<file path="src/rtl/crc_2_checker_pkg.sv">
// Shared definitions for the crc_2 stream checker: state encoding, generator
// taps and the next-bit prediction helper.
package crc_2_checker_pkg;

    typedef enum logic [1:0] {
        FILL   = 2'd0,
        VERIFY = 2'd1,
        LOCKED = 2'd2
    } crc_state_e;

    localparam int HIST_W = 8;

    // History bit k holds stream bit s(n-1-k); taps select s(n-8), s(n-6), s(n-5), s(n-4).
    localparam logic [HIST_W-1:0] CRC2_TAPS = 8'b1011_1000;

    function automatic logic crc2_predict(input logic [HIST_W-1:0] hist);
        return ^(hist & CRC2_TAPS);
    endfunction

endpackage

</file>
<file path="src/rtl/crc_2_predict.sv">
// History shift register with tap-XOR prediction; the shifted-in bit is either
// the received bit or the prediction itself (flywheel).
module crc_2_predict
    import crc_2_checker_pkg::*;
(
    input  logic clock,
    input  logic reset_b,
    input  logic shift_en,
    input  logic use_pred,
    input  logic rx_bit,
    output logic pred,
    output logic next_nonzero
);

    logic [HIST_W-1:0] hist_r;
    logic              pred_s;
    logic              shift_in_s;

    // Prediction from current history and selection of the bit to load.
    always_comb begin
        pred_s     = crc2_predict(hist_r);
        shift_in_s = use_pred ? pred_s : rx_bit;
    end

    // History register, newest bit enters at position 0.
    always_ff @(posedge clock or negedge reset_b) begin
        if (!reset_b) begin
            hist_r <= {HIST_W{1'b0}};
        end else if (shift_en) begin
            hist_r <= {hist_r[HIST_W-2:0], shift_in_s};
        end else begin
            hist_r <= hist_r;
        end
    end

    assign pred         = pred_s;
    assign next_nonzero = ({hist_r[HIST_W-2:0], shift_in_s} != {HIST_W{1'b0}});

endmodule

</file>
<file path="config.mk">
export PLATFORM = asap7
export DESIGN_NAME = crc_2_predict
export DESIGN_NICKNAME = d
export VERILOG_FILES = /design/src/rtl/crc_2_checker_pkg.sv /design/src/rtl/crc_2_predict.sv
export SDC_FILE = /design/constraint.sdc
export NUM_CORES = 1
export LEC_CHECK = 0
export BUFFER_PORTS_ARGS = -buffer_cell BUFx2_ASAP7_75t_R
export CAP_MARGIN = 40
export CORE_AREA = 1 1 5.1 5.3
export CORNER = WC
export CTS_CLUSTER_DIAMETER = 15
export DETAILED_ROUTE_END_ITERATION = 16
export DIE_AREA = 0 0 6.1 6.3
export GPL_TIMING_DRIVEN = 0
export PLACE_DENSITY_LB_ADDON = 0.25
export RECOVER_POWER = 25
export SYNTH_ARGS = -nofsm -noshare
export SYNTH_HDL_FRONTEND = slang
export SYNTH_SLANG_ARGS = --single-unit
</file>
<file path="constraint.sdc">
# times in ps, capacitances in fF
create_clock -name clock -period 320 [get_ports clock]
set_clock_uncertainty 20 [all_clocks]
set_input_delay 32 -clock clock [delete_from_list [all_inputs] [get_ports clock]]
set_output_delay 32 -clock clock [all_outputs]
set_load 2 [all_outputs]
</file>
==> run_results.csv, run 1 <==
group,metric,value,unit
layout,finalNetCount,69,
critical_path,cp_slowest_cell,"DFFASRHQNx1",
sta,period_needed,372.2,ps
layout,drive_gt1_frac,0.4194,
floorplanning,rows,15,
power_and_ir_drop,peakVddDrop,2.476,mV
layout,final_cell_mix,"BUFx2 (13), DFFASRHQNx1 (8), TIEHIx1 (8), NAND2x1 (7), OA21x2 (5)",
critical_path,worstPathArrival,320,ps
floorplanning,core_area,16.40,um^2
job,maxCapViolCount,0,
critical_path,cp_num_buf_inv,1,
layout,largestRegisters,"hist_r x8",
sta,hold_viol_final,0,
layout,antenna-diode-count,0,
logic_synthesis,yosysSeqAreaShare,0.4727,
sta,finalCritPeriodShare,1.163,
clock_network,clk_root_buffer_cell,"BUFx2",
placement,dp.cells,83,
routing,drtIter0Drc,1,
routing,drcViolationCount,0,
routing,wl_per_cell,1.054,um
sta,fmax,2.686,GHz
floorplanning,start_util,0.3911,
critical_path,required,268,ps
routing,finalWirelength,97,um
clock_network,cts_tree,"done",
clock_network,clk_pin_slew,25,ps
routing,viasPerCell,4.424,
clock_network,htree_levels,1,
logic_synthesis,ys_ff_latch,8,
routing,vias,407,
critical_path,crit_type,"register to output port",
clock_network,numCtsBuffers,3,
floorplanning,dieArea,38.43,um^2
power_and_ir_drop,p_leak,77.37,nW
floorplanning,die_w,6.100,um
global_route,grt_max_degree,11,
sta,worst_pin_slew,68.03,ps
global_route,grt_first_pass_wirelength,167,um
logic_synthesis,avgSynthCellArea,0.1565,um^2
routing,ant_nets,0,
critical_path,max_stage_delay,108,ps
clock_network,clk_latency,55,ps
sta,max-slew-margin-rel,0.7874,
logic_synthesis,netlist_area,6.415,um^2
layout,fin_util,0.5307,
sta,rsz0062_at_grt,"true",
power_and_ir_drop,power,0.08588,mW
layout,largest_register_ff_count,8,
logic_synthesis,synth_cells,41,
sta,finalSetupViolations,2,
placement,portBuffers,5,
critical_path,crit_fanout,3,
critical_path,crit_family,"flip-flops",
power_and_ir_drop,p_per_area,9866,mW/mm^2
floorplanning,die_y,6.300,um
layout,fin_cells,92,
placement,dp.final_hpwl,69.60,um
critical_path,end_kind,"output port",
run_status,status,"finished, violations left",
global_route,grtUsageTotal,0.03647,
run_status,violations,"negative setup slack",
sta,slew_viol_final,0,
sta,fin_ws,-52.25,ps
global_route,grt.overflow.total,0,
clock_network,clockBufferDepth,2,
global_route,first_global_vias,394,
floorplanning,ioPinCount,7,
min_path,min_path_type,"input port to register",
clock_network,clock_sinks,8,
critical_path,startpoint_type,"register",
layout,syn2layout_area_growth,35.69,%
routing,dr.pass1.iters,2,
logic_synthesis,yosysWarnings,1,
placement,place_congestion,0.4863,
critical_path,path_cells,"XOR2x1 -> XNOR2x1 -> OA21x2 -> BUFx6f",
layout,regMostFlops,"hist_r",
layout,layout_commonest_cell,"BUFx2",
logic_synthesis,synthDistinctLibCells,17,
[what timing repair did]
item                                   4_1_cts  5_1_grt
hold buffers                                 3        0
setup buffers                                4        0
endpoints found under the hold margin        8        0
setup endpoints to repair                    3        2
pin swaps                                    1        1
resized for setup                            4        0
[stage by stage]
step | setup TNS, ps | setup slack (ps) | area [um^2] | hold slack, ps
3_5_place_dp | -14.53 | -12.19 | 7.961 | 15.72
5_1_grt | -119.0 | -63.27 | 8.704 | 10.85
6_report | -96.86 | -52.25 | 8.704 | 9.514
4_1_cts | -93.70 | -50.84 | 8.704 | 11.27
2_1_floorplan | -3.871 | -3.871 | 6.721 | -16.25
3_3_place_gp | -14.05 | -11.96 | 7.961 | 15.39
[worst register-to-register path, stage delays in order, from the launching register on]
cell         delay (ps)
DFFASRHQNx1         108
XOR2x1               52
XNOR2x1              39
BUFx3                33
OA211x2              48
[cells in the mapped netlist (all sizes together)]
master / number / area (um^2)
AND2: 3 / 0.2624
AND3: 1 / 0.08748
AND4: 1 / 0.1021
AOI21: 3 / 0.3499
BUF: 2 / 0.2187
DFFASRHQN: 8 / 3.033
INV: 3 / 0.1458
NAND2: 7 / 0.6124
NAND3: 2 / 0.3208
NOR2: 1 / 0.08748
OA21: 5 / 0.5103
OA211: 1 / 0.1166
TIEHI: 1 / 0.04374
XNOR2: 2 / 0.3499
XOR2: 1 / 0.1750
[path summary, 6_finish.rpt]
check / from / to / slack [ps] / depth (start not counted)
hold reg to reg: hist_r[1]$_DFFE_PN0P_ / hist_r[1]$_DFFE_PN0P_ / 70 / 1
hold / removal: shift_en / hist_r[6]$_DFFE_PN0P_ / 10 / 3
max in group asynchronous: reset_b / hist_r[1]$_DFFE_PN0P_ / 235 / 4
min in group asynchronous: reset_b / hist_r[4]$_DFFE_PN0P_ / 24 / 4
setup reg to reg: hist_r[4]$_DFFE_PN0P_ / hist_r[0]$_DFFE_PN0P_ / 12 / 4
setup / recovery: hist_r[4]$_DFFE_PN0P_ / next_nonzero / -52 / 4
[routing by layer]
metal  wire length, um  track usage
M2                  41      0.08958
M3                  45      0.05452
M4                   7      0.01491
M5                   3      0.02503
M6                   0            0
M7                   0            0
[logic make-up after synthesis]
group,Yosys count,share of synthesized area
AND/OR/NAND/NOR,15,0.2295
other,1,0.006818
AO/OA/AOI/OAI,9,0.1523
flip-flops,8,0.4727
buffers and inverters,5,0.05682
XOR/XNOR,3,0.08182
[cell type report]
| class | instances | area, um^2 |
|---|---|---|
| Fill cell | 90 | 7.698 |
| Inverter | 3 | 0.1458 |
| Timing Repair Buffer | 12 | 1.035 |
| Multi-Input combinational cell | 27 | 2.974 |
| Tap cell | 30 | 0.8748 |
| Buffer | 1 | 0.07290 |
| Tie cell | 8 | 0.3499 |
| Clock buffer | 3 | 0.2187 |
| Sequential cell | 8 | 3.033 |
[report_power, final]
group / total (mW) / internal, mW / switching (mW)
Sequential: 0.0358 / 0.0301 / 0.00564
Clock: 0.0153 / 0.00746 / 0.00786
Combinational: 0.0348 / 0.0206 / 0.0141
Note: power is estimated with default switching activity, not from simulation.
==> inputs of run 2 (changes only) <==
==> constraint.sdc (replaced) <==
# times in ps, capacitances in fF
create_clock -name clock -period 390 [get_ports clock]
set_clock_uncertainty 20 [all_clocks]
set_input_delay 39 -clock clock [delete_from_list [all_inputs] [get_ports clock]]
set_output_delay 39 -clock clock [all_outputs]
set_load 2 [all_outputs]
==> run 2 against run 1 <==
Compared with the run above:
- the run now ends clean
- count of clock-buffer cells in the layout is the same
- final area fell by 1.0%
- die area unchanged
- global-route usage down 0.13 points
- non-clock buffer count shrank 1
- clock power decreased by 20%
- worst hold slack worse by 3.8 ps
- setup slack better by 58 ps
- via count decreased by 0.49%
==> run_results.csv, run 2 (synthesized netlist as in run 1, its figures left out) <==
group,metric,value,unit
clock_network,clk_root_buffer_cell,"BUFx2",
critical_path,setup.worst_path.start,"hist_r[4]$_DFFE_PN0P_",
power_and_ir_drop,peakVddDrop,1.977,mV
sta,slew_viol_final,0,
floorplanning,die_w,6.100,um
sta,tns,0,ps
critical_path,crit_family,"flip-flops",
clock_network,cts_tree,"done",
layout,syn2layout_area_growth,34.32,%
power_and_ir_drop,p_seq_frac,0.438,
power_and_ir_drop,p_comb_frac,0.379,
sta,fin_hold_ws,5.676,ps
layout,drive_gt1_frac,0.4098,
run_status,status,"finished clean",
floorplanning,die_y,6.300,um
layout,regMostFlops,"hist_r",
critical_path,startpoint_type,"register",
global_route,first_global_vias,375,
global_route,grt_first_pass_wirelength,160,um
sta,hold_viol_final,0,
floorplanning,core_area,16.40,um^2
power_and_ir_drop,p_per_area,7828,mW/mm^2
sta,fin_ws,5.527,ps
placement,pre_cts_slack,49.68,ps
floorplanning,ioPinCount,7,
critical_path,required,331,ps
routing,vias,405,
placement,place_congestion,0.4836,
routing,dr.pass1.iters,2,
clock_network,clock_sinks,8,
layout,finalNetCount,68,
global_route,grt_max_degree,11,
power_and_ir_drop,sw_frac_of_total,0.3251,
global_route,grtUsageTotal,0.03514,
routing,viasPerCell,4.451,
critical_path,cp_slowest_cell,"DFFASRHQNx1",
critical_path,timing.rr.start,"hist_r[4]$_DFFE_PN0P_",
layout,fin_cells,91,
placement,portBuffers,5,
clock_network,htree_levels,1,
layout,largestRegisters,"hist_r x8",
placement,dp.cells,83,
routing,wl_per_cell,1.088,um
floorplanning,rows,15,
power_and_ir_drop,p_leak,75.33,nW
global_route,grt.overflow.total,0,
floorplanning,dieArea,38.43,um^2
critical_path,crit_type,"register to output port",
power_and_ir_drop,p_clk_frac,0.182,
placement,dp.final_hpwl,69.70,um
sta,max-slew-margin-rel,0.7842,
layout,layout_commonest_cell,"BUFx2",
layout,largest_register_ff_count,8,
critical_path,r2r_setup_slack,53,ps
sta,rsz0062_at_grt,"true",
routing,drtIter0Drc,3,
job,maxCapViolCount,0,
critical_path,path_cells,"XOR2x1 -> XNOR2x1 -> OA21x2 -> BUFx6f",
routing,ant_nets,0,
sta,finalSetupViolations,0,
sta,finalCritPeriodShare,0.9858,
critical_path,end_kind,"output port",
clock_network,clk_pin_slew,24,ps
min_path,min_path_type,"input port to asynchronous set/reset pin",
critical_path,cp_num_buf_inv,1,
sta,fmax,2.601,GHz
floorplanning,start_util,0.3911,
sta,period_needed,384.5,ps
clock_network,numCtsBuffers,3,
clock_network,clockBufferDepth,2,
critical_path,crit_fanout,3,
layout,antenna-diode-count,0,
routing,finalWirelength,99,um
power_and_ir_drop,p_switching,0.02193,mW
layout,final_cell_mix,"BUFx2 (13), DFFASRHQNx1 (8), TIEHIx1 (8), NAND2x1 (7), OA21x2 (5)",
critical_path,worstPathArrival,325,ps
clock_network,clk_latency,55,ps
sta,worst_pin_slew,69.07,ps
power_and_ir_drop,intPower,0.04545,mW
routing,drcViolationCount,0,
critical_path,max_stage_delay,109,ps
## run 2: cell types whose count changed in the layout (fill, tap and decap cells not counted), sizes merged
cell	previous run	this run
BUF	16	15
## run 2: final timing paths
check	endpoint	cells after the start
setup / recovery	next_nonzero	4
hold / removal	hist_r[3]$_DFFE_PN0P_	3
setup reg to reg	hist_r[0]$_DFFE_PN0P_	5
hold reg to reg	hist_r[1]$_DFFE_PN0P_	1
max in group asynchronous	hist_r[6]$_DFFE_PN0P_	3
min in group clock	hist_r[3]$_DFFE_PN0P_	3
## run 2: what timing repair did
action / 4_1_cts / 5_1_grt
pin swaps: 0 / 2
hold buffers: 2 / 0
hold endpoints to repair: 8 / 0
setup buffers: 2 / 1
gates resized for setup: 0 / 2
endpoints found under the setup margin: 1 / 1
## run 2: through the flow
step	power (mW)	instance area, um^2	utilization
global placement	0.05211	7.961	0.4853
floorplan	0.04743	6.721	-
CTS	0.06546	8.471	0.5164
detailed placement	0.05217	7.961	0.4853
finish	0.06745	8.617	0.5253
global route	0.06974	8.617	0.5253
## run 2: power groups by stage
| stage | Sequential (mW) | Clock (mW) | Combinational, mW |
|---|---|---|---|
| after floorplan | 0.0296 | 0 | 0.0178 |
| after global placement | 0.0304 | 0 | 0.0217 |
| after detailed placement | 0.0304 | 0 | 0.0218 |
| after CTS | 0.0294 | 0.0124 | 0.0237 |
| after global routing | 0.0298 | 0.0131 | 0.0268 |
| final | 0.0296 | 0.0123 | 0.0256 |
## run 2: worst register-to-register path: cells and delay by family, from the launching register on
family,cells,stage delay [ps]
flops,1,109
compound gates,1,49
xor+xnor,2,94
buf+inv,2,61
## run 2: area by class of cell
class / instances / area [um^2]
fillers: 102 / 7.786
flip-flops and latches: 8 / 3.033
multi-input cells: 27 / 2.974
well taps: 30 / 0.8748
repair buffers: 10 / 0.8019
tie cells: 8 / 0.3499
clock buffers: 3 / 0.2187
plain buffers: 2 / 0.2187
inverters: 3 / 0.1458
## run 2: routing by layer
layer / part of all wire / global-route usage / routed length (um) / vias to the layer above
M6: 0 / 0 / 0 / 0
M4: 0.091 / 0.01147 / 9 / 4
M1: - / - / - / 158
M7: 0 / 0 / 0 / -
M5: 0.040 / 0.02612 / 4 / 0
M3: 0.47 / 0.06347 / 47 / 25
M2: 0.38 / 0.07307 / 38 / 218
==> inputs of run 3 (changes only) <==
--- a/config.mk
+++ b/config.mk
@@ -5,7 +5,7 @@
 export SDC_FILE = /design/constraint.sdc
 export NUM_CORES = 1
 export LEC_CHECK = 0
-export BUFFER_PORTS_ARGS = -buffer_cell BUFx2_ASAP7_75t_R
+export BUFFER_PORTS_ARGS = -buffer_cell BUFx3_ASAP7_75t_R
 export CAP_MARGIN = 40
 export CORE_AREA = 1 1 5.1 5.3
 export CORNER = WC
==> run 3 against run 2 <==
Compared with the run above:
- final area grew 0.51%
- via count grew 2.0%
- sequential power is essentially flat
- total power grew 1.0%
- wire length shrank 6.1%
- fmax grew 1.1%
- clock power is essentially flat
- critical path depth is the same
- highest routed layer unchanged
==> run_results.csv, run 3 (synthesized netlist as in run 1, its figures left out) <==
group,metric,value,unit
run_status,status,"finished clean",
critical_path,end_kind,"output port",
floorplanning,start_util,0.3911,
critical_path,cp_slowest_cell,"DFFASRHQNx1",
sta,finalCritPeriodShare,0.9753,
sta,fin_ws,9.639,ps
placement,pre_cts_slack,52.76,ps
sta,slew_viol_final,0,
routing,viasPerCell,4.538,
critical_path,crit_fanout,3,
power_and_ir_drop,p_seq_frac,0.430,
power_and_ir_drop,p_comb_frac,0.388,
clock_network,clk_root_buffer_cell,"BUFx2",
placement,place_congestion,0.4849,
clock_network,clockBufferDepth,2,
layout,drive_gt1_frac,0.4098,
power_and_ir_drop,p_clk_frac,0.182,
power_and_ir_drop,sw_frac_of_total,0.3191,
power_and_ir_drop,p_per_area,7870,mW/mm^2
floorplanning,ioPinCount,7,
layout,antenna-diode-count,0,
critical_path,cp-endpoint,"next_nonzero",
layout,regMostFlops,"hist_r",
clock_network,htree_levels,1,
sta,rsz0062_at_grt,"false",
min_path,min_path_type,"input port to asynchronous set/reset pin",
critical_path,required,331,ps
global_route,grtUsageTotal,0.03378,
sta,tns,0,ps
placement,portBuffers,5,
power_and_ir_drop,peakVddDrop,1.592,mV
global_route,grt_max_degree,11,
floorplanning,die_y,6.300,um
sta,fmax,2.629,GHz
layout,fin_util,0.5280,
critical_path,crit_type,"register to output port",
layout,largest_register_ff_count,8,
sta,finalSetupViolations,0,
layout,fin_cells,91,
floorplanning,core_area,16.40,um^2
layout,final_cell_mix,"BUFx2 (10), DFFASRHQNx1 (8), TIEHIx1 (8), NAND2x1 (7), OA21x2 (5)",
placement,dp.cells,83,
floorplanning,rows,15,
routing,wl_per_cell,1.022,um
clock_network,clock_sinks,8,
global_route,grt_first_pass_wirelength,154,um
global_route,grt.overflow.total,0,
critical_path,r2r_setup_slack,80,ps
critical_path,worstPathArrival,321,ps
critical_path,setup.worst_path.start,"hist_r[4]$_DFFE_PN0P_",
critical_path,startpoint_type,"register",
clock_network,clk_latency,55,ps
power_and_ir_drop,p_switching,0.02175,mW
sta,worst_pin_slew,67.20,ps
job,maxCapViolCount,0,
layout,fillers,101,
routing,vias,413,
routing,finalWirelength,93,um
critical_path,reg2reg_depth,4,
routing,dr.pass1.iters,1,
routing,drtIter0Drc,0,
critical_path,r2r-end,"hist_r[0]$_DFFE_PN0P_",
layout,finalNetCount,68,
floorplanning,dieArea,38.43,um^2
power_and_ir_drop,intPower,0.04633,mW
floorplanning,die_w,6.100,um
clock_network,numCtsBuffers,3,
layout,layout_commonest_cell,"BUFx2",
routing,ant_nets,0,
sta,period_needed,380.4,ps
critical_path,max_stage_delay,107,ps
sta,hold_viol_final,0,
global_route,first_global_vias,385,
critical_path,timing.rr.start,"hist_r[3]$_DFFE_PN0P_",
clock_network,clk_pin_slew,24,ps
layout,largestRegisters,"hist_r x8",
routing,drcViolationCount,0,
clock_network,cts_tree,"done",
power_and_ir_drop,p_leak,76.77,nW
sta,max-slew-margin-rel,0.7900,
placement,dp.final_hpwl,70.60,um
layout,syn2layout_area_growth,35.00,%
critical_path,path_cells,"XOR2x1 -> XNOR2x1 -> OA21x2 -> BUFx6f",
## run 3: changes by cell type in the layout (fill, tap and decap cells not counted)
| cell | before | now |
|---|---|---|
| BUFx2 | 13 | 10 |
| BUFx3 | 0 | 3 |
## run 3: critical path: cells and delay by family, from the launching register on
kind / cells / cell delay [ps]
flops: 1 / 107
xor+xnor: 2 / 92
compound gates: 1 / 41
buf+inv: 1 / 27
## run 3: layout make-up
type | instances | area, um^2 | area share
tie cells | 8 | 0.3499 | 0.04040
flip-flops and latches | 8 | 3.033 | 0.3502
well taps | 30 | 0.8748 | 0.1010
multi-input cells | 27 | 2.974 | 0.3434
clock buffers | 3 | 0.2187 | 0.02525
plain buffers | 2 | 0.2187 | 0.02525
repair buffers | 10 | 0.8456 | 0.09764
inverters | 3 | 0.1458 | 0.01684
## run 3: timing repair
action	4_1_cts	5_1_grt
pin swaps	0	2
hold buffers	2	0
resized for setup	0	1
endpoints found under the setup margin	1	1
endpoints found under the hold margin	8	0
setup buffers	2	1
## run 3: metrics by stage
stage	area [um^2]	hold WS (ps)	power, mW
CTS	8.544	4.626	0.06646
finish	8.661	6.387	0.06816
detailed placement	8.034	16.33	0.05311
global placement	8.034	16.22	0.05306
floorplan	6.721	-9.248	0.04743
global route	8.661	5.586	0.07077
## run 3: worst min path at each step
stage          startpoint                    end  slack (ps)
2_1_floorplan     reset_b  hist_r[0]$_DFFE_PN0P_          -9
3_3_place_gp      reset_b  hist_r[5]$_DFFE_PN0P_          16
3_5_place_dp      reset_b  hist_r[5]$_DFFE_PN0P_          16
4_1_cts           reset_b  hist_r[3]$_DFFE_PN0P_           5
5_1_grt           reset_b  hist_r[2]$_DFFE_PN0P_           6
6_report          reset_b  hist_r[4]$_DFFE_PN0P_           6
## run 3: per-layer routing
metal | GRT usage | part of all wire | wire length, um
M2 | 0.06785 | 0.38 | 35
M3 | 0.06103 | 0.48 | 45
M4 | 0.01261 | 0.086 | 8
M5 | 0.02612 | 0.043 | 4
M6 | 0 | 0 | 0
M7 | 0 | 0 | 0
## run 3: power groups by stage
stage                     clock [mW]  sequential [mW]  combinational [mW]
after global placement             0           0.0305              0.0226
final                         0.0124           0.0293              0.0264
after floorplan                    0           0.0296              0.0178
after CTS                     0.0124           0.0294              0.0246
after detailed placement           0           0.0303              0.0228
after global routing          0.0133           0.0298              0.0278
